--- src/rtl/typhoon_mem_pkg.sv ---
// Shared definitions for the Typhoon SRAM subsystem.
// Holds the SRAM word/address widths, the burst-reader state encoding,
// the request tag bits shared with the controller, and the burst address helper.
package typhoon_mem_pkg;

  localparam int SRAM_ADDR_W = 20;
  localparam int SRAM_DATA_W = 16;

  // Request tag bits understood by the controller's request ports.
  localparam logic [1:0] REQ_TAG_READ  = 2'b01;
  localparam logic [1:0] REQ_TAG_WRITE = 2'b10;

  typedef enum logic [2:0] {
    RD_IDLE,
    RD_ISSUE,
    RD_SETTLE,
    RD_WAIT,
    RD_DRAIN
  } reader_state_e;

  // Word address of beat idx within a burst; wraps naturally at the top of SRAM.
  function automatic logic [SRAM_ADDR_W-1:0] burst_addr(
    input logic [SRAM_ADDR_W-1:0] base,
    input logic [15:0]            idx
  );
    return base + {{(SRAM_ADDR_W-16){1'b0}}, idx};
  endfunction

endpackage

--- src/rtl/sram_stream_fifo.sv ---
// Synchronous single-clock FIFO used to buffer words returned by the SRAM.
// Ports:
//   clk_i, rst_i   clock and synchronous active-high reset
//   push_i/wdata_i write one word (caller never pushes when full)
//   pop_i          drop the head word (caller never pops when empty)
//   flush_i        discard all contents; takes priority over push/pop
//   rdata_o        head word, forced to 0 while empty
//   count_o        number of stored words, 0..DEPTH
module sram_stream_fifo #(
  parameter int WIDTH = 16,
  parameter int DEPTH = 4
) (
  input  logic                     clk_i,
  input  logic                     rst_i,
  input  logic                     push_i,
  input  logic                     pop_i,
  input  logic                     flush_i,
  input  logic [WIDTH-1:0]         wdata_i,
  output logic [WIDTH-1:0]         rdata_o,
  output logic [$clog2(DEPTH):0]   count_o
);

  localparam int AW = $clog2(DEPTH);

  logic [WIDTH-1:0] mem_q [DEPTH];
  logic [AW-1:0]    wr_ptr_q, rd_ptr_q;
  logic [AW:0]      count_q;

  // Storage carries no reset; emptiness is tracked by count_q alone.
  always_ff @(posedge clk_i) begin
    if (push_i) begin
      mem_q[wr_ptr_q] <= wdata_i;
    end
  end

  // Pointers wrap for free because DEPTH is a power of two.
  always_ff @(posedge clk_i) begin
    if (rst_i || flush_i) begin
      wr_ptr_q <= '0;
      rd_ptr_q <= '0;
      count_q  <= '0;
    end else begin
      if (push_i) wr_ptr_q <= wr_ptr_q + AW'(1);
      if (pop_i)  rd_ptr_q <= rd_ptr_q + AW'(1);
      case ({push_i, pop_i})
        2'b10:   count_q <= count_q + (AW+1)'(1);
        2'b01:   count_q <= count_q - (AW+1)'(1);
        default: count_q <= count_q;
      endcase
    end
  end

  assign rdata_o = (count_q == '0) ? '0 : mem_q[rd_ptr_q];
  assign count_o = count_q;

endmodule

--- src/rtl/sram_burst_reader.sv ---
// Burst read client for one request port of the dual-clock SRAM controller.
// Accepts a (BaseAddr, Length) command, issues one read request at a time,
// buffers returned words in a small FIFO and streams them out valid/ready.
// Ports:
//   BOARD_CLK, RESET             clock, synchronous active-high reset
//   Start, BaseAddr, Length      burst command (accepted only while idle)
//   Busy, Done, Error            status; Error is a sticky timeout flag
//   QueueReadReq, AddressToSRAM  read request to the controller
//   QueueWriteReq, DataToSRAM    unused write path, tied low
//   DataReady, DataFromSRAM      controller response
//   OutData, OutValid, OutReady  output word stream
module sram_burst_reader
  import typhoon_mem_pkg::*;
#(
  parameter int FIFO_DEPTH     = 4,
  parameter int TIMEOUT_CYCLES = 255
) (
  input  logic                   BOARD_CLK,
  input  logic                   RESET,
  input  logic                   Start,
  input  logic [SRAM_ADDR_W-1:0] BaseAddr,
  input  logic [15:0]            Length,
  output logic                   Busy,
  output logic                   Done,
  output logic                   Error,
  output logic                   QueueReadReq,
  output logic                   QueueWriteReq,
  output logic [SRAM_ADDR_W-1:0] AddressToSRAM,
  output logic [SRAM_DATA_W-1:0] DataToSRAM,
  input  logic                   DataReady,
  input  logic [SRAM_DATA_W-1:0] DataFromSRAM,
  output logic [SRAM_DATA_W-1:0] OutData,
  output logic                   OutValid,
  input  logic                   OutReady
);

  localparam int CW = $clog2(FIFO_DEPTH) + 1;
  localparam int TW = $clog2(TIMEOUT_CYCLES + 1);

  reader_state_e          state_q, state_d;
  logic [SRAM_ADDR_W-1:0] base_q, base_d;
  logic [15:0]            len_q, len_d;
  logic [15:0]            idx_q, idx_d;
  logic [TW-1:0]          tmo_q, tmo_d;
  logic                   req_q, req_d;
  logic [SRAM_ADDR_W-1:0] addr_q, addr_d;
  logic                   done_q, done_d;
  logic                   err_q, err_d;

  logic          fifo_push, fifo_pop, fifo_flush;
  logic [CW-1:0] fifo_cnt;
  logic          fifo_space, last_word, tmo_hit, drain_empty;

  sram_stream_fifo #(
    .WIDTH (SRAM_DATA_W),
    .DEPTH (FIFO_DEPTH)
  ) u_fifo (
    .clk_i   (BOARD_CLK),
    .rst_i   (RESET),
    .push_i  (fifo_push),
    .pop_i   (fifo_pop),
    .flush_i (fifo_flush),
    .wdata_i (DataFromSRAM),
    .rdata_o (OutData),
    .count_o (fifo_cnt)
  );

  assign OutValid    = (fifo_cnt != '0);
  assign fifo_pop    = OutValid && OutReady;
  // Space is reserved at issue time so the returning word always has a slot.
  assign fifo_space  = (fifo_cnt < CW'(FIFO_DEPTH));
  assign last_word   = ((idx_q + 16'd1) == len_q);
  assign tmo_hit     = (tmo_q == TW'(TIMEOUT_CYCLES - 1));
  assign drain_empty = (fifo_cnt == '0) || ((fifo_cnt == CW'(1)) && fifo_pop);

  // State register and registered control outputs
  always_ff @(posedge BOARD_CLK) begin
    if (RESET) begin
      state_q <= RD_IDLE;
      req_q   <= 1'b0;
      addr_q  <= '0;
      done_q  <= 1'b0;
      err_q   <= 1'b0;
    end else begin
      state_q <= state_d;
      req_q   <= req_d;
      addr_q  <= addr_d;
      done_q  <= done_d;
      err_q   <= err_d;
    end
  end

  // Burst bookkeeping; always (re)loaded before use, so no reset needed.
  always_ff @(posedge BOARD_CLK) begin
    base_q <= base_d;
    len_q  <= len_d;
    idx_q  <= idx_d;
    tmo_q  <= tmo_d;
  end

  // Next-state logic
  always_comb begin
    state_d = state_q;
    unique case (state_q)
      RD_IDLE:   if (Start && (Length != '0)) state_d = RD_ISSUE;
      RD_ISSUE:  if (fifo_space) state_d = RD_SETTLE;
      RD_SETTLE: state_d = RD_WAIT;
      RD_WAIT: begin
        if (DataReady)    state_d = last_word ? RD_DRAIN : RD_ISSUE;
        else if (tmo_hit) state_d = RD_IDLE;
      end
      RD_DRAIN:  if (drain_empty) state_d = RD_IDLE;
      default:   state_d = RD_IDLE;
    endcase
  end

  // Output and datapath logic
  always_comb begin
    base_d     = base_q;
    len_d      = len_q;
    idx_d      = idx_q;
    tmo_d      = tmo_q;
    addr_d     = addr_q;
    err_d      = err_q;
    req_d      = 1'b0;
    done_d     = 1'b0;
    fifo_push  = 1'b0;
    fifo_flush = 1'b0;
    unique case (state_q)
      RD_IDLE: begin
        if (Start) begin
          base_d = BaseAddr;
          len_d  = Length;
          idx_d  = '0;
          err_d  = 1'b0;
          done_d = (Length == '0);
        end
      end
      RD_ISSUE: begin
        if (fifo_space) begin
          req_d  = 1'b1;
          addr_d = burst_addr(base_q, idx_q);
        end
      end
      RD_SETTLE: begin
        // DataReady may still be high from the previous request here.
        tmo_d = '0;
      end
      RD_WAIT: begin
        if (DataReady) begin
          fifo_push = 1'b1;
          idx_d     = idx_q + 16'd1;
        end else if (tmo_hit) begin
          err_d      = 1'b1;
          fifo_flush = 1'b1;
          done_d     = 1'b1;
        end else begin
          tmo_d = tmo_q + TW'(1);
        end
      end
      RD_DRAIN: begin
        if (drain_empty) done_d = 1'b1;
      end
      default: ;
    endcase
  end

  assign Busy          = (state_q != RD_IDLE);
  assign Done          = done_q;
  assign Error         = err_q;
  assign QueueReadReq  = req_q;
  assign AddressToSRAM = addr_q;
  assign QueueWriteReq = 1'b0;
  assign DataToSRAM    = '0;

endmodule

--- config.mk ---
export PLATFORM = ihp-sg13g2
export DESIGN_NAME = sram_burst_reader
export DESIGN_NICKNAME = d
export VERILOG_FILES = /design/src/rtl/typhoon_mem_pkg.sv /design/src/rtl/sram_stream_fifo.sv /design/src/rtl/sram_burst_reader.sv
export SDC_FILE = /design/constraint.sdc
export NUM_CORES = 1
export LEC_CHECK = 0
export BUFFER_PORTS_ARGS = -buffer_cell sg13g2_buf_4
export CAP_MARGIN = 20
export CORE_MARGIN = 20
export CORE_UTILIZATION = 45
export CTS_CLUSTER_SIZE = 5
export DETAILED_ROUTE_END_ITERATION = 16
export PLACE_DENSITY = 0.68
export SKIP_CTS_REPAIR_TIMING = 1
export SKIP_LAST_GASP = 1
export SYNTH_ARGS = -nofsm -noshare
export SYNTH_HDL_FRONTEND = slang
export SYNTH_HIERARCHICAL = 1
export SYNTH_SLANG_ARGS = --single-unit
--- constraint.sdc ---
create_clock -name BOARD_CLK -period 2 [get_ports BOARD_CLK]
set_input_delay 0.3 -clock BOARD_CLK [delete_from_list [all_inputs] [get_ports BOARD_CLK]]
set_output_delay 0.3 -clock BOARD_CLK [all_outputs]
set_load 0.05 [all_outputs]
--- ihp-sg13g2_excerpts/config.mk ---
# Excerpt of ihp-sg13g2/config.mk
# A value set with ?= is a default, which the design's own settings replace.
export DONT_USE_CELLS += \
sg13g2_lgcp_1 \
sg13g2_sighold \
sg13g2_slgcp_1 \
sg13g2_dfrbp_2
export IO_PLACER_V ?= Metal2
export IO_PLACER_H ?= Metal3
export CORE_MARGIN ?= 17.5
export PLACE_DENSITY ?= 0.65
export MIN_ROUTING_LAYER    ?= Metal2
export MAX_ROUTING_LAYER    ?= Metal5
--- ihp-sg13g2_excerpts/tech.lef ---
# Excerpt of ihp-sg13g2/lef/sg13g2_tech.lef
LAYER Metal1
  TYPE ROUTING ;
  DIRECTION HORIZONTAL ;
  PITCH 0.42 ;
  WIDTH 0.16 ;
END Metal1
LAYER Metal2
  TYPE ROUTING ;
  DIRECTION VERTICAL ;
  PITCH 0.48 ;
  WIDTH 0.20 ;
END Metal2
LAYER Metal3
  TYPE ROUTING ;
  DIRECTION HORIZONTAL ;
  PITCH 0.42 ;
  WIDTH 0.20 ;
END Metal3
LAYER Metal4
  TYPE ROUTING ;
  DIRECTION VERTICAL ;
  PITCH 0.48 ;
  WIDTH 0.20 ;
END Metal4
LAYER Metal5
  TYPE ROUTING ;
  DIRECTION HORIZONTAL ;
  PITCH 0.42 ;
  WIDTH 0.20 ;
END Metal5
# Excerpt of ihp-sg13g2/lef/sg13g2_stdcell.lef
SITE CoreSite
  CLASS CORE ;
  SIZE 0.48 BY 3.78 ;
END CoreSite
--- ihp-sg13g2_excerpts/setRC.tcl ---
# Excerpt of ihp-sg13g2/setRC.tcl
# Resistance in kohm and capacitance in pF, per um of wire. Final timing uses extracted values instead.
set_layer_rc -layer Metal2 -resistance 2.53519E-03 -capacitance 1.69121E-04
set_layer_rc -layer Metal3 -resistance 1.54329E-03 -capacitance 1.82832E-04
set_layer_rc -layer Metal4 -resistance 6.31424E-04 -capacitance 1.66454E-04
set_layer_rc -layer Metal5 -resistance 6.84051E-04 -capacitance 8.57431E-05
set_wire_rc -signal -resistance 2.07259E-03 -capacitance 1.73072E-04
set_wire_rc -clock -resistance 2.48603E-03 -capacitance 1.44812E-04
--- ihp-sg13g2_excerpts/cells.lib ---
/* Parts of the Liberty data used for synthesis and timing (excerpt, values as in the source).
   Cells: for some kinds of gate, the type with the most total area after synthesis (run 1). Some
   cells of the worst setup path after synthesis (run 1) are included. Delay tables are given for
   some arcs of that path. Where several tables fit an arc's edges, the slowest sets its delay;
   tables that set no delay on this path are left out. The other tables are samples, cut to their
   first index points. Everything else is left out. */
/* ihp-sg13g2/lib/sg13g2_stdcell_typ_1p20V_25C.lib */
library (sg13g2_stdcell_typ_1p20V_25C) {
  delay_model : table_lookup;
  capacitive_load_unit (1,pf);
  leakage_power_unit : "1pW";
  time_unit : "1ns";
  voltage_unit : "1V";
  input_threshold_pct_fall : 50;
  input_threshold_pct_rise : 50;
  nom_temperature : 25;
  nom_voltage : 1.2;
  output_threshold_pct_fall : 50;
  output_threshold_pct_rise : 50;
  slew_lower_threshold_pct_fall : 20;
  slew_lower_threshold_pct_rise : 20;
  slew_upper_threshold_pct_fall : 80;
  slew_upper_threshold_pct_rise : 80;
  operating_conditions (sg13g2_stdcell_typ_1p20V_25C) {
    process : 1;
    temperature : 25;
    voltage : 1.2;
  }
  power_lut_template (POWER_7x7ds1) {
    variable_1 : input_transition_time;
    variable_2 : total_output_net_capacitance;
  }
  lu_table_template (TIMING_DELAY_7x7ds1) {
    variable_1 : input_net_transition;
    variable_2 : total_output_net_capacitance;
  }
  power_lut_template (passive_POWER_7x1ds1) {
    variable_1 : input_transition_time;
  }
  cell (sg13g2_a22oi_1) {
    area : 10.8486;
    pin (Y) {
      direction : "output";
      function : "!((A1*A2)+(B1*B2))";
      timing () {
        related_pin : "A2";
        timing_sense : negative_unate;
        timing_type : combinational;
        when : "(A1 * B1)";
        cell_fall (TIMING_DELAY_7x7ds1) {
          index_1 ("0.0186, 0.0966, 0.174, 0.3294, 0.6408, 1.263, 2.5074");
          index_2 ("0.001, 0.0234, 0.039, 0.0648, 0.108, 0.18, 0.3");
          values ( \
            "0.0483823, 0.143352, 0.207556, 0.313234, 0.489833, 0.783476, 1.27286", \
            "0.0785711, 0.180684, 0.24529, 0.35105, 0.527692, 0.821877, 1.31111", \
            "0.0991092, 0.213344, 0.280313, 0.387183, 0.563914, 0.857796, 1.34772", \
            "0.128457, 0.267354, 0.341973, 0.455268, 0.635353, 0.929886, 1.41931", \
            "0.169431, 0.35269, 0.443231, 0.572798, 0.768603, 1.07312, 1.56514", \
            "0.22376, 0.479604, 0.596449, 0.759849, 0.99071, 1.33081, 1.84813", \
            "0.296955, 0.653392, 0.818748, 1.03711, 1.3335, 1.7479, 2.33821" \
          );
        }
      }
    }
    pin (A1) {
      direction : "input";
      capacitance : 0.00310361;
      rise_capacitance : 0.00308057;
      fall_capacitance : 0.00312665;
    }
    pin (A2) {
      direction : "input";
      capacitance : 0.00309569;
      rise_capacitance : 0.00314706;
      fall_capacitance : 0.00304433;
    }
    pin (B1) {
      direction : "input";
      capacitance : 0.00303787;
      rise_capacitance : 0.00317505;
      fall_capacitance : 0.0029007;
    }
    pin (B2) {
      direction : "input";
      capacitance : 0.00301539;
      rise_capacitance : 0.00307879;
      fall_capacitance : 0.002952;
    }
  }
  cell (sg13g2_dfrbpq_1) {
    area : 48.9888;
    cell_leakage_power : 510.516;
    pin (Q) {
      direction : "output";
      function : "IQ";
    }
    pin (CLK) {
      direction : "input";
      capacitance : 0.00276968;
      rise_capacitance : 0.00296935;
      fall_capacitance : 0.00253673;
      internal_power () {
        rise_power (passive_POWER_7x1ds1) {
          index_1 ("0.0186, 0.0966, 0.174");
          values ( \
            "0.0110468, 0.0106605, 0.0106869" \
          );
        }
      }
    }
    pin (D) {
      direction : "input";
      capacitance : 0.00141962;
      rise_capacitance : 0.00140953;
      fall_capacitance : 0.00142972;
    }
    pin (RESET_B) {
      direction : "input";
      capacitance : 0.00508666;
      rise_capacitance : 0.00509659;
      fall_capacitance : 0.00507838;
    }
    ff (IQ,IQN) {
      clear : "RESET_B'";
      clocked_on : "CLK";
      next_state : "D";
    }
  }
  cell (sg13g2_mux2_1) {
    area : 18.144;
    cell_leakage_power : 246.339;
    pin (X) {
      direction : "output";
      function : "(!S*A0)+(S*A1)";
      internal_power () {
        related_pin : "S";
        rise_power (POWER_7x7ds1) {
          index_1 ("0.0186, 0.0966");
          index_2 ("0.001, 0.0234, 0.039");
          values ( \
            "0.00907677, 0.00945737, 0.00948487", \
            "0.00898543, 0.00934673, 0.00940513" \
          );
        }
      }
    }
    pin (A0) {
      direction : "input";
      capacitance : 0.00278055;
      rise_capacitance : 0.00282301;
      fall_capacitance : 0.00273808;
    }
    pin (A1) {
      direction : "input";
      capacitance : 0.00288461;
      rise_capacitance : 0.0029269;
      fall_capacitance : 0.00284232;
    }
    pin (S) {
      direction : "input";
      capacitance : 0.00505031;
      rise_capacitance : 0.00509659;
      fall_capacitance : 0.00500403;
    }
  }
  cell (sg13g2_nand2_1) {
    area : 7.2576;
    cell_leakage_power : 81.2456;
    pin (Y) {
      direction : "output";
      function : "!(A*B)";
    }
    pin (A) {
      direction : "input";
      capacitance : 0.00288593;
      rise_capacitance : 0.00292764;
      fall_capacitance : 0.00284422;
    }
    pin (B) {
      direction : "input";
      capacitance : 0.00297812;
      rise_capacitance : 0.00309603;
      fall_capacitance : 0.0028602;
    }
  }
  cell (sg13g2_nand4_1) {
    area : 10.8864;
    pin (Y) {
      direction : "output";
      function : "!(A*B*C*D)";
      timing () {
        related_pin : "D";
        timing_sense : negative_unate;
        timing_type : combinational;
        cell_fall (TIMING_DELAY_7x7ds1) {
          index_1 ("0.0186, 0.0966, 0.174, 0.3294, 0.6408, 1.263, 2.5074");
          index_2 ("0.001, 0.0234, 0.039, 0.0648, 0.108, 0.18, 0.3");
          values ( \
            "0.0829563, 0.26089, 0.383439, 0.585524, 0.924268, 1.4886, 2.429", \
            "0.108794, 0.289985, 0.412895, 0.615797, 0.954387, 1.51909, 2.45905", \
            "0.1265, 0.313436, 0.436884, 0.639755, 0.978807, 1.54337, 2.48389", \
            "0.15249, 0.354015, 0.480567, 0.684932, 1.02435, 1.58912, 2.53059", \
            "0.187634, 0.422377, 0.557601, 0.77073, 1.11463, 1.68012, 2.62139", \
            "0.228723, 0.531543, 0.685669, 0.918641, 1.28188, 1.86062, 2.80524", \
            "0.284925, 0.693449, 0.885356, 1.15815, 1.56272, 2.18255, 3.1595" \
          );
        }
      }
    }
    pin (A) {
      direction : "input";
      capacitance : 0.00287103;
      rise_capacitance : 0.00290247;
      fall_capacitance : 0.00283958;
    }
    pin (B) {
      direction : "input";
      capacitance : 0.00301034;
      rise_capacitance : 0.00310698;
      fall_capacitance : 0.00291369;
    }
    pin (C) {
      direction : "input";
      capacitance : 0.00302907;
      rise_capacitance : 0.00313842;
      fall_capacitance : 0.00291972;
    }
    pin (D) {
      direction : "input";
      capacitance : 0.00299934;
      rise_capacitance : 0.00312127;
      fall_capacitance : 0.00287742;
    }
  }
  cell (sg13g2_o21ai_1) {
    area : 9.072;
    cell_leakage_power : 126.64;
    pin (Y) {
      direction : "output";
      function : "!((A1+A2)*B1)";
    }
    pin (A1) {
      direction : "input";
      capacitance : 0.00337155;
      rise_capacitance : 0.00346418;
      fall_capacitance : 0.00327892;
    }
    pin (A2) {
      direction : "input";
      capacitance : 0.0033406;
      rise_capacitance : 0.00352754;
      fall_capacitance : 0.00315366;
    }
    pin (B1) {
      direction : "input";
      capacitance : 0.00320963;
      rise_capacitance : 0.00329962;
      fall_capacitance : 0.00311964;
    }
  }
  cell (sg13g2_xnor2_1) {
    area : 14.5152;
    cell_leakage_power : 194.767;
    pin (Y) {
      direction : "output";
      function : "!(A^B)";
    }
    pin (A) {
      direction : "input";
      capacitance : 0.00562179;
      rise_capacitance : 0.00565498;
      fall_capacitance : 0.0055886;
    }
    pin (B) {
      direction : "input";
      capacitance : 0.00508831;
      rise_capacitance : 0.00510961;
      fall_capacitance : 0.00506701;
    }
  }
}
After elaboration in Yosys (flattened, before gate mapping)
Memories as Yosys holds them, arrays and structs flattened. A register that Yosys moved wholly into a read port is not among the register bits.
Index checks and enable logic that the tools add are counted.
{ "word_totals": {"regBits": 93, "mem_bits_rw": 64, "in_bits": 57, "elab_cells": 93, "mem_count": 1} }
{ "memory_table": {"columns": ["name", "words", "word_bits", "rd", "rd_ports_with_merged_regs", "write_ports", "line", "source"], "rows": [
  ["u_fifo.mem_q", 4, 16, 1, 1, 1, "sram_stream_fifo.sv:25", "logic [WIDTH-1:0] mem_q [DEPTH];"]
]} }
{ "classes": {"n_addsub": 7, "order_cmp": 1, "n_eq_ne": 18, "mux": 32, "n_bitwise": 1, "reduce_logical": 21} }
{ "op_table": {"columns": ["operator", "count"], "rows": [
  ["$mux W16", 3],
  ["$pmux W16 S2", 1],
  ["$add A20 B16 Y20", 1],
  ["$mux W3", 6],
  ["$add A16 B1 Y16 const B", 1],
  ["$eq A16 B16 Y1", 1],
  ["$logic_not A16 Y1", 1],
  ["$mux W8", 2],
  ["$ne A2 B2 Y1 const B", 8],
  ["$pmux W8 S2", 1],
  ["$reduce_bool A16 Y1", 1],
  ["$pmux W3 S5", 1],
  ["$mux W1", 13],
  ["$add A8 B1 Y8 const B", 1],
  ["$eq A8 B8 Y1 const B", 1],
  ["$reduce_and A4 Y1", 2],
  ["$eq A3 B1 Y1 const B", 2],
  ["$eq A3 B2 Y1 const B", 2],
  ["$logic_not A3 Y1", 2],
  ["$pmux W3 S2", 1],
  ["$reduce_and A3 Y1", 2],
  ["$reduce_bool A2 Y1", 3],
  ["$reduce_bool A3 Y1", 2],
  ["$add A2 B1 Y2 const B", 2],
  ["15 further kinds", 20]
]} }

Depth between registers and ports, before layout
Gate-level depths: netlist (run 1).
{ "depth": {"ltp_word": 6, "mapped_depth": 12} }

Hierarchy
Netlist (run 1), hierarchy kept.
{ "by_module_without_submodules": {"columns": ["module", "instances", "cells_per_inst", "area_per_inst_um2"], "rows": [
  ["sram_burst_reader", 1, 575, 9127.9],
  ["sram_stream_fifo", 1, 218, 6087.3]
]} }

Worst setup path after synthesis (run 1)
No wires, ideal clock.
{ "synth_timing": {"path_kind": "flip-flop to flip-flop", "startpoint": "register idx_q[2]", "endpoint": "register state_q[2]", "setup_time_ps": 126, "t_arrival_ps": 1766, "required_time_ps": 1874, "path_slack_ps": 108, "stages_incl_launch_ff": 13, "path_cell_list": "dfrbpq_1 -> buf_8 -> nand4_1 -> buf_4 -> nor4_2 -> and4_1 -> buf_8 -> nand4_1 -> mux2_1 -> a22oi_1 -> nor4_1 -> nand2_1 -> a21oi_1"} }
{ "synth_via": {"elab_chain_cells": 5} }
{ "synth_lines": {"columns": ["element", "line", "source"], "rows": [
  ["from (decl)", "sram_burst_reader.sv:43", "logic [15:0] idx_q, idx_d;"],
  ["from (signal assigned)", "sram_burst_reader.sv:97", "idx_q <= idx_d;"],
  ["$add A16 B1 Y16", "sram_burst_reader.sv:72", "assign last_word = ((idx_q + 16'd1) == len_q);"],
  ["$eq A16 B16 Y1", "sram_burst_reader.sv:72", null],
  ["$mux W3 (2 in a row)", "sram_burst_reader.sv:109", "if (DataReady) state_d = last_word ? RD_DRAIN : RD_ISSUE;"],
  ["$pmux W3 S5", "sram_burst_reader.sv:104", "unique case (state_q)"],
  ["to (signal assigned)", "sram_burst_reader.sv:85", "state_q <= state_d;"],
  ["to (decl)", "sram_burst_reader.sv:40", "reader_state_e state_q, state_d;"]
]} }
Every way passes these cells.
A chain may end at the register's enable or synchronous reset.

Worst setup path after layout (run 1)
{ "layout_timing": {"startpoint": "register idx_q[0]", "endpoint": "register state_q[2]"} }
Same word-level chain as after synthesis.

Use of the excerpt's cells after synthesis (run 1)
{ "synth_cells_by_type": {"columns": ["cell", "count", "area_um2"], "rows": [
  ["dfrbpq_1", 159, 7789.2],
  ["mux2_1", 102, 1850.7],
  ["xnor2_1", 34, 493.5],
  ["o21ai_1", 53, 480.8],
  ["nand2_1", 61, 442.7],
  ["a22oi_1", 10, 108.5],
  ["nand4_1", 8, 87.1],
  ["other types (30)", 366, 3962.6],
  ["total", 793, 15215.2]
]} }

Cell delays on the worst setup path before layout (run 1)
No wires, ideal clock.
{ "synth_launch": {"path_kind": "flip-flop to flip-flop", "launch_clock_arrival_ns": 0.0000} }
{ "synth_path_arcs": {"columns": ["cell", "arc", "edge_in_out", "input_slew_ns", "load_pF", "arc_delay_ns", "t_out_ns"], "rows": [
  ["dfrbpq_1", "CLK->Q", "rise->rise", 0.0000, 0.0087, 0.1698, 0.1698],
  ["buf_8", "A->X", "rise->rise", 0.0467, 0.0298, 0.0808, 0.2506],
  ["nand4_1", "D->Y", "rise->fall", 0.0295, 0.0036, 0.1068, 0.3574],
  ["buf_4", "A->X", "fall->fall", 0.0822, 0.0199, 0.1062, 0.4636],
  ["nor4_2", "C->Y", "fall->rise", 0.0321, 0.0169, 0.1911, 0.6547],
  ["and4_1", "D->X", "rise->rise", 0.2041, 0.0087, 0.2234, 0.8782],
  ["buf_8", "A->X", "rise->rise", 0.0623, 0.0230, 0.0858, 0.9639],
  ["nand4_1", "D->Y", "rise->fall", 0.0270, 0.0159, 0.2042, 1.1682],
  ["mux2_1", "S->X", "fall->rise", 0.2082, 0.0032, 0.1827, 1.3508],
  ["a22oi_1", "A2->Y", "rise->fall", 0.0338, 0.0030, 0.0630, 1.4138],
  ["nor4_1", "A->Y", "fall->rise", 0.0568, 0.0066, 0.1953, 1.6091],
  ["nand2_1", "B->Y", "rise->fall", 0.1731, 0.0030, 0.0847, 1.6938],
  ["a21oi_1", "A2->Y", "fall->rise", 0.0591, 0.0014, 0.0720, 1.7659]
]} }
{ "synth_path_end": {"t_arrival_ns": 1.7659, "required_time_ns": 1.8738, "path_slack_ns": 0.1080} }

==> results by group, run 1 <==
Run status
  • Outcome: finished, violations left
  • Failing checks: max-fanout violations

Power
  • P_int: 8500 uW
  • Sequential power share: 0.476
  • Gate power share: 0.213
  • Total power: 11000 uW
  • Pwr Density: 576 nW/um2
  • Clock power frac: 0.310
  • Worst vdd rail ir drop: 5.79 mV
  • Leakage Power: 0.976 uW
  • Sw frac: 0.228
  • NetSw: 2510 uW

Logic synthesis
  • Cell count after synthesis: 793
  • Simple-gate share of the synthesized area: 0.132
  • Seq/Total Area, Yosys: 0.512
  • Fraction of synthesized area in multiplexers: 0.170
  • Synth warn: 4
  • Synthesized area per cell: 19.2 um2
  • Netlist Area Pre-Place: 15200 um2
  • Compound-cell area share of the yosys netlist: 0.0737
  • Seq cells post-synth: 159
  • Xor-xnor portion of the synthesized cell area: 0.0544
  • Netlist cell types: 37
  • Largest family of logic cells by synthesized area: multiplexers

Drt
  • Routed wl Metal3: 12.4 mm
  • Routed WL: 26.7 mm
  • Vias per Instance: 5.38
  • Initial DRT Pass Iterations: 4
  • Metal4 routed WL: 304 um
  • DRC: 0
  • Overall via count from detail_route: 5889
  • Antenna Nets Post-Route: 0
  • Initial DRC Count: 247
  • Metal2 wire length: 14.0 mm
  • Drt wl/cell: 24.4 um

Clocking
  • CTS tree: done
  • Clock Pin Slew Worst Setup and Hold Paths: 0.03 ns
  • Clock buffer depth: 3
  • H-Tree Depth: 5
  • Clock latency on the worst-skew pair: 0.38 ns
  • Cts bufs inserted: 49
  • CTS sink count: 159
  • Root Driver: buf_8

GRT
  • Wire length of the first global-routing pass: 42.1 mm
  • Vias in the first global route: 6281
  • Initial antenna violation count: 0
  • Pin count of the biggest net entering global routing: 17
  • Total gr overflow: 0
  • Total Routing Usage GR: 0.0722

Final layout
  • Ant diodes: 0
  • Commonest non-fill, non-tap cells in the layout: dfrbpq_1, tiehi, mux2_1
  • Ratio of cells with drive above 1 in the final layout: 0.147
  • Fin area: 19100 um2
  • Fin nets: 1152
  • Area grow syn2layout: 25.5%
  • Final Util: 0.586

Critical path
  • Setup CP Type: reg -> reg
  • Worst Path Required: 2.24 ns
  • Startpoint Class: register
  • Crit path max-delay cell type: dfrbpq_1
  • Crit-path max FO: 7
  • Buf/Inv on CP: 1
  • Critical path endpoint category: register
  • Critical-path cell list: nand4_1 -> nor4_2 -> and4_1 -> buf_1 -> and2_1 -> nand2_1 -> xnor2_1 -> nor4_2 -> nand2_1 -> a21oi_1
  • Max stage delay on crit path: 0.24 ns
  • Worst EP arrival: 2.09 ns
  • Crit path max-delay family: simple AND/OR/NAND/NOR gates

Run
  • Max-Cap Viols: 0

Floorplanning
  • Die W: 224 um
  • Die area: 50100 um2
  • Die height: 224 um
  • Initial core utilization: 0.467
  • Core area: 32600 um2
  • FP Rows: 47
  • TAP cells: 0
  • I/O pin cnt: 115

STA
  • Pins over their fanout limit: 1
  • Slew Limit Fails: 0
  • Fmax: 0.542 GHz
  • Unrepaired setup endpoints after global routing: false
  • Worst Hold Margin: 0.0802 ns
  • Clock Skew: 0.0186 ns
  • Final Cycle Share: 0.922
  • Endpoints failing setup: 0
  • Final hold vios: 0
  • Post-Route Setup TNS: 0 ns
  • Crit path time final: 1.84 ns
  • Slew margin rel.: 0.863
  • Worst-Margin Slew: 0.344 ns

Placement
  • Port Buf Inserts: 97
  • Post-placement cell area: 17600 um2
  • Final GP Congestion: 0.538
  • Post-DP HPWL: 20.9 mm

Worst hold path
  • Hold Path Class: in -> reg
## through the flow
step,cells,setup slack (ns)
floorplan,966,0.108
global placement,1042,0.210
detailed placement,1042,0.106
CTS,1092,0.0925
global route,1094,0.0214
finish,1094,0.156
## layer usage
layer   track usage  up-vias  part of all wire
Metal1            -     3297                 -
Metal2        0.173     2541              0.52
Metal3        0.121       51              0.46
Metal4            0        0             0.011
Metal5            0        -                 0
## area by class of cell
| class | instances | area, um2 |
|---|---|---|
| Multi-Input combinational cell | 531 | 6550 |
| Clock buffer | 49 | 1500 |
| Inverter | 25 | 149 |
| Fill cell | 1664 | 13500 |
| Tie cell | 176 | 1280 |
| Clock inverter | 1 | 5.44 |
| Sequential cell | 159 | 7790 |
| Timing Repair Buffer | 153 | 1820 |
## logic make-up after synthesis
kind of cell / count (synthesis)
simple gates: 234
flops: 159
mux: 124
compound gates: 116
buf+inv: 100
xor+xnor: 57
other cells: 3
## power by group through the flow
stage / Sequential (uW) / Clock [uW] / Combinational, uW
floorplan: 5260 / 0 / 1700
global placement: 5280 / 0 / 2340
detailed placement: 5290 / 0 / 2360
CTS: 5260 / 3470 / 2370
global route: 5300 / 3620 / 2540
finish: 5240 / 3420 / 2350
## sequential cells by signal, indices dropped and copies added, names as in the netlist, named ones only
register,cells
Done,1
state_q,3
QueueReadReq,1
u_fifo/count_o,3
u_fifo/rd_ptr_q,2
u_fifo/wr_ptr_q,2
base_q,20
Error,1
len_q,16
idx_q,16
u_fifo/mem_q,64
AddressToSRAM,20
tmo_q,8
## path summary, 6_finish.rpt
check,startpoint,end,slack (ns),cells past startpoint
max,idx_q[0],state_q[2],0.16,10
min,RESET,AddressToSRAM[9],0.08,2
max reg2reg,idx_q[0],state_q[2],0.16,10
min reg2reg,AddressToSRAM[4],AddressToSRAM[4],0.30,2
## cell usage after synthesis
library cell / instances / area [um2]
tiehi: 2 / 14.5
a21oi_1: 41 / 372
a22oi_1: 10 / 108
buf_8: 6 / 142
nor4_2: 1 / 21.8
nand4_1: 8 / 87.1
nand3_1: 21 / 191
xor2_1: 23 / 334
nor2_2: 1 / 10.9
buf_2: 12 / 109
nor4_1: 11 / 120
inv_1: 24 / 131
or2_1: 3 / 27.2
a21o_1: 8 / 102
and2_1: 15 / 136
buf_4: 2 / 29.0
mux2_1: 102 / 1850
buf_16: 1 / 45.4
nor3_2: 2 / 32.7
xnor2_1: 34 / 494
nand2_1: 61 / 443
mux4_1: 16 / 610
or3_1: 4 / 50.8
nor2_1: 60 / 435
tielo: 1 / 7.26
and4_1: 3 / 43.5
nand2b_1: 2 / 18.1
nor3_1: 15 / 136
nor2b_1: 24 / 218
a221oi_1: 4 / 58.1
or4_1: 1 / 14.5
buf_1: 54 / 392
mux2_2: 6 / 120
dfrbpq_1: 159 / 7790
nand3b_1: 2 / 25.4
inv_8: 1 / 18.1
o21ai_1: 53 / 481
(Power assumes the default switching activity.)
==> run 2: changes to the inputs <==
SYNTH_HIERARCHICAL = default   (was 1)
==> run 2 against run 1 <==
Effect of this change:
- the run still ends with max-fanout violations unresolved
- combinational power shrank 31%
- global-route usage shrank 0.088 points
- register-to-register slack is essentially flat
- die area grew 0.49%
- core utilization shrank 0.97 points
- sequential share of layout area shrank 0.28 points
- first-iteration DRC count grew 13%
- power shrank 8.4%
- non-clock buffer count grew 7
- wire length grew 0.77%
- sequential power shrank 4.2%
- fmax grew 0.16%
==> results by group, run 2 <==
Placement
  • Post-DP HPWL: 20.6 mm
  • Final GP Congestion: 0.546
  • Port Buf Inserts: 97
  • Placement Setup Slack: 0.166 ns
  • Placed insts: 1057
  • Post-placement cell area: 17700 um2

Final layout
  • Ant diodes: 0
  • Area grow syn2layout: 25.6%
  • Filler Cell Count: 1739
  • Storage cell area: 7790 um2
  • Largest Register: u_fifo.mem_q
  • Commonest non-fill, non-tap cells in the layout: dfrbpq_1, tiehi, mux2_1
  • Fin nets: 1168
  • Non-filler cells, final: 1110
  • Fin area: 19200 um2
  • Multi-input logic area: 6640 um2
  • Ratio of cells with drive above 1 in the final layout: 0.140
  • Largest register FFs: 64

Logic synthesis
  • Count leader, synth: dfrbpq_1
  • Area leader, netlist: dfrbpq_1
  • Synthesized area per cell: 18.9 um2
  • Seq cells post-synth: 159
  • Synth top cells by count: dfrbpq_1, mux2_1, buf_1
  • Post-synth top area share: 0.509
  • Synth area leaders: dfrbpq_1, mux2_1, xnor2_1
  • Dominant synthesized flop cell: dfrbpq_1
  • Synth warn: 1
  • Seq/Total Area, Yosys: 0.509
  • Netlist Area Pre-Place: 15300 um2
  • Cell count after synthesis: 809
  • Netlist cell types: 35

Clocking
  • H-Tree Depth: 5
  • Clock latency on the worst-skew pair: 0.38 ns
  • CTS tree: done
  • CTS sink count: 159
  • Clock Pin Slew Worst Setup and Hold Paths: 0.03 ns
  • Clock buffer depth: 3
  • Cts bufs inserted: 49
  • Root Driver: buf_8

STA
  • Final hold vios: 0
  • Slew margin rel.: 0.884
  • Worst Hold Margin: 0.0895 ns
  • Fmax: 0.543 GHz
  • Final Cycle Share: 0.921
  • Slew Limit Fails: 0
  • Clock Skew: 0.0166 ns
  • Unrepaired setup endpoints after global routing: true
  • Setup WS post-layout: 0.159 ns
  • Post-Route Setup TNS: 0 ns
  • Worst-Margin Slew: 0.290 ns
  • Pins over their fanout limit: 1
  • Crit path time final: 1.84 ns
  • Endpoints failing setup: 0

Drt
  • Routed WL: 26.9 mm
  • Initial DRC Count: 280
  • Vias per Instance: 5.44
  • Drt wl/cell: 24.2 um
  • Initial DRT Pass Iterations: 4
  • Overall via count from detail_route: 6036
  • DRC: 0
  • Antenna Nets Post-Route: 0

Critical path
  • Max stage delay on crit path: 0.26 ns
  • Worst Path Required: 2.25 ns
  • Critical path endpoint category: register
  • Crit path max-delay cell type: nor4_2
  • Worst EP arrival: 2.09 ns
  • R2R cell count: 10
  • Crit-path max FO: 7
  • Critical-path cell list: nand3_1 -> nor4_2 -> nand4_1 -> buf_1 -> xor2_1 -> and2_1 -> mux2_1 -> nand4_1 -> a221oi_1 -> nor2_1
  • Setup CP Type: reg -> reg
  • Startpoint Class: register
  • RR Startpoint: idx_q[3]
  • Most frequent CP cell: nand4_1
  • CP startpoint: idx_q[3]

GRT
  • Pin count of the biggest net entering global routing: 17
  • Wire length of the first global-routing pass: 41.6 mm
  • Total Routing Usage GR: 0.0713
  • Total gr overflow: 0
  • Initial antenna violation count: 0
  • Vias in the first global route: 6336

Floorplanning
  • FP Rows: 48
  • I/O pin cnt: 115
  • Die W: 224 um
  • Die area: 50400 um2
  • Initial core utilization: 0.459
  • TAP cells: 0
  • Die height: 224 um
  • Core area: 33400 um2

Run status
  • Failing checks: max-fanout violations
  • Outcome: finished, violations left

Worst hold path
  • Hold path start: RESET
  • Hold Path Class: in -> reg
  • Hold depth: 2

Power
  • Leakage Power: 1.01 uW
  • Pwr Density: 524 nW/um2
  • Worst vdd rail ir drop: 20.4 mV

Run
  • Max-Cap Viols: 0
[run 2: changes by cell type after synthesis, sizes merged, moves of 6 or more]
cell	delta
buf	+8
nor3	+8
xnor2	+9
xor2	-6
nand2	-7
[run 2: cells by family (layout without fill, tap and decap cells)]
kind of cell              Yosys count  after routing  synth area share
AOI/OAI and AO/OA                 112            112            0.0705
xor gates and xnor gates           60             60            0.0569
buffers and inverters             107            234            0.0563
DFF                               159            159             0.509
muxes                             121            121             0.164
other                               2            176          0.000948
and+or+nand+nor                   248            248             0.142
[run 2: final timing paths]
kind / end / slack, ns
min reg2reg: AddressToSRAM[14] / 0.29
min: state_q[1] / 0.09
max reg2reg: state_q[0] / 0.16
max: state_q[0] / 0.16
[run 2: through the flow]
stage	total power (uW)	util
5_1_grt	10400	0.576
2_1_floorplan	6240	-
3_3_place_gp	6700	0.530
6_report	10100	0.576
3_5_place_dp	6700	0.530
4_1_cts	10100	0.576
[run 2: per-layer routing]
metal   track usage  up-vias  routed length (um)
Metal1            -     3345                   -
Metal2        0.178     2630               14700
Metal3        0.114       61               11900
Metal4     0.000348        0                 296
Metal5            0        -                   0
[run 2: area by class of cell]
| type | instances | share of cell area |
|---|---|---|
| clock buffer | 49 | 0.0782 |
| clock inverter | 1 | 0.000283 |
| inverter | 24 | 0.00679 |
| multi-input combinational | 541 | 0.345 |
| sequential | 159 | 0.405 |
| tie | 176 | 0.0664 |
| timing repair buffer | 160 | 0.0978 |
[run 2: critical path, delay by kind of cell, from the launching register on]
family | cells | cell delay [ns]
xor+xnor | 1 | 0.08
simple gates | 6 | 0.96
flops | 1 | 0.25
buf+inv | 1 | 0.12
compound gates | 1 | 0.20
mux | 1 | 0.09
[run 2: report_power, final]
part,internal (uW),switching (uW),total [uW]
clock network,2370,1050,3430
logic,854,781,1630
registers,4800,220,5020
total,8030,2050,10100
==> run 3: changes to the inputs <==
ABC_AREA = 1   (was default)
PLACE_DENSITY = 0.69   (was 0.68)
==> run 3 against run 2 <==
Effect of this change:
- the flow still finishes with violations (max-fanout violations)
- critical path depth is 8 higher
- first-iteration DRC count is 18% lower
- sequential power is 4% higher
- fmax is 7.0% lower
- largest cell class unchanged
==> results by group, run 3 <==
Final layout
  • Non-filler cells, final: 1299
  • Storage cell area: 7790 um2
  • Commonest non-fill, non-tap cells in the layout: nand2_1, dfrbpq_1, tiehi
  • Area grow syn2layout: 29.6%
  • Multi-input logic area: 5740 um2
  • Filler Cell Count: 1670
  • Largest Register: u_fifo.mem_q
  • Fin nets: 1357
  • Largest register FFs: 64
  • Commonest non-fill, non-tap cell in the layout: nand2_1
  • Ratio of cells with drive above 1 in the final layout: 0.129
  • Ant diodes: 0

Placement
  • Final GP Congestion: 0.535
  • Placed insts: 1240
  • Post-DP HPWL: 21.5 mm
  • Port Buf Inserts: 97

Clocking
  • Cts bufs inserted: 49
  • CTS tree: done
  • Clock latency on the worst-skew pair: 0.37 ns
  • CTS sink count: 159
  • Root Driver: buf_8
  • Clock buffer depth: 3
  • Clock Pin Slew Worst Setup and Hold Paths: 0.03 ns
  • H-Tree Depth: 5

Drt
  • Initial DRC Count: 231
  • Initial DRT Pass Iterations: 4
  • Routed wl Metal3: 12.8 mm
  • Antenna Nets Post-Route: 0
  • Drt wl/cell: 21.2 um
  • Metal4 routed WL: 284 um
  • Max Used Layer: Metal4
  • Overall via count from detail_route: 6648
  • Vias per Instance: 5.12
  • DRC: 0
  • Routed WL: 27.5 mm
  • Metal2 wire length: 14.4 mm

Critical path
  • Crit path max-delay family: simple AND/OR/NAND/NOR gates
  • Reg-to-reg critical path endpoint: state_q[2]
  • CP startpoint: idx_q[0]
  • Buf/Inv on CP: 3
  • Crit path max-delay cell type: dfrbpq_1
  • Most frequent CP cell: nor2_2
  • Crit-path max FO: 3
  • R2r setup slk: 0.02 ns
  • Max stage delay on crit path: 0.18 ns
  • Worst Path Required: 2.25 ns
  • Critical-path cell list: nand3_1 -> nor2_2 -> nand3_1 -> nor2_2 -> inv_2 -> nor3_2 -> nand2_2 -> nor2_2 -> inv_2 -> nor2_2 -> inv_2 -> nor3_2 -> nand2_2 -> xnor2_1 -> xnor2_1 -> nand4_1 -> nand2b_1 -> a21oi_2
  • Worst path depth: 18
  • Critical path endpoint category: register
  • RR Startpoint: idx_q[0]
  • Crit path capture: state_q[2]
  • Setup CP Type: reg -> reg
  • Startpoint Class: register
  • Worst EP arrival: 2.23 ns
  • R2R cell count: 18

Power
  • NetSw: 2230 uW
  • Worst vdd rail ir drop: 9.15 mV
  • Leakage Power: 0.887 uW
  • Clock power frac: 0.333
  • Gate power share: 0.160
  • P_int: 8040 uW
  • Pwr Density: 542 nW/um2
  • Sequential power share: 0.507
  • Sw frac: 0.217

Logic synthesis
  • Synth warn: 1
  • Synthesized area per cell: 15.4 um2
  • Area leader, netlist: dfrbpq_1
  • Synth top cells by count: nand2_1, dfrbpq_1, o21ai_1
  • Dominant synthesized flop cell: dfrbpq_1
  • Post-synth top area share: 0.532
  • Cell count after synthesis: 952
  • Netlist cell types: 30
  • Seq/Total Area, Yosys: 0.532
  • Synth area leaders: dfrbpq_1, nand2_1, o21ai_1
  • Count leader, synth: nand2_1
  • Seq cells post-synth: 159
  • Netlist Area Pre-Place: 14600 um2

Floorplanning
  • Die area: 48500 um2
  • Core area: 31300 um2
  • FP Rows: 46
  • Initial core utilization: 0.467
  • Die W: 220 um
  • I/O pin cnt: 115
  • TAP cells: 0
  • Die height: 220 um

GRT
  • Pin count of the biggest net entering global routing: 17
  • Total Routing Usage GR: 0.0755
  • Wire length of the first global-routing pass: 42.8 mm
  • Total gr overflow: 0
  • Vias in the first global route: 6833
  • Initial antenna violation count: 0

STA
  • Slew margin rel.: 0.833
  • Slew Limit Fails: 0
  • Final Cycle Share: 0.990
  • Worst-Margin Slew: 0.418 ns
  • Endpoints failing setup: 0
  • Crit path time final: 1.98 ns
  • Clock Skew: 0.00622 ns
  • Unrepaired setup endpoints after global routing: true
  • Pins over their fanout limit: 1
  • Fmax: 0.505 GHz
  • Post-Route Setup TNS: 0 ns
  • Final hold vios: 0

Run status
  • Outcome: finished, violations left
  • Failing checks: max-fanout violations

Worst hold path
  • Hold Path Class: in -> reg

Run
  • Max-Cap Viols: 0
==> run 3: cell count changes after synthesis, sizes merged, moves of 13 or more <==
cell	before	now
a21oi	42	77
buf	83	59
inv	24	110
mux2	105	16
mux4	16	0
nand2	54	170
nand2b	5	45
nor2b	24	5
o21ai	51	119
xnor2	43	30
==> run 3: metrics by stage <==
| step | setup WS, ns | util | hold WS, ns | total power (uW) | cell area (um2) |
|---|---|---|---|---|---|
| floorplan | 0.123 | - | 0.266 | 6350 | 15900 |
| global placement | 0.0524 | 0.555 | 0.276 | 6840 | 17400 |
| detailed placement | 0.0245 | 0.555 | 0.279 | 6880 | 17400 |
| CTS | 0.0359 | 0.603 | 0.0799 | 10300 | 18900 |
| global route | -0.153 | 0.606 | 0.0788 | 10700 | 19000 |
| finish | 0.0202 | 0.606 | 0.0988 | 10300 | 19000 |
==> run 3: area by class of cell <==
cell class,count,area share
tie cells,176,0.0674
inverters,110,0.0321
multi-input cells,622,0.303
repair buffers,182,0.107
flip-flops and latches,159,0.411
clock buffers,49,0.0794
clock inverters,1,0.000287
==> run 3: power by group through the flow <==
stage	Clock, uW	Combinational, uW	Sequential (uW)
final	3420	1640	5210
after global routing	3610	1810	5260
after CTS	3470	1640	5220
after detailed placement	0	1630	5250
after global placement	0	1600	5240
after floorplan	0	1050	5300
==> run 3: worst min-delay path: stages <==
cell and delay [ns]:
buf_4 0.06, nand2_1 0.03, o21ai_1 0.04
==> run 3: metal layers <==
| layer | vias to the layer above | global-route usage |
|---|---|---|
| Metal1 | 3712 | - |
| Metal2 | 2883 | 0.177 |
| Metal3 | 53 | 0.129 |
| Metal4 | 0 | 0 |
| Metal5 | - | 0 |
==> run 3: worst min-delay path by stage <==
stage / cells after the start / to / from
global route: 3 / base_q[6] / BaseAddr[6]
CTS: 3 / base_q[19] / BaseAddr[19]
finish: 3 / base_q[6] / BaseAddr[6]
floorplan: 2 / u_fifo.mem_q[0][0] / u_fifo.mem_q[0][0]
detailed placement: 2 / u_fifo.mem_q[1][13] / u_fifo.mem_q[1][13]
global placement: 2 / u_fifo.mem_q[0][5] / u_fifo.mem_q[0][5]
==> run 3: cell families after synthesis <==
family,share of synthesized area
other,0.000992
flip-flops,0.532
multiplexers,0.0198
AND/OR/NAND/NOR,0.193
buffers and inverters,0.0750
XOR/XNOR,0.0486
AO/OA/AOI/OAI,0.130
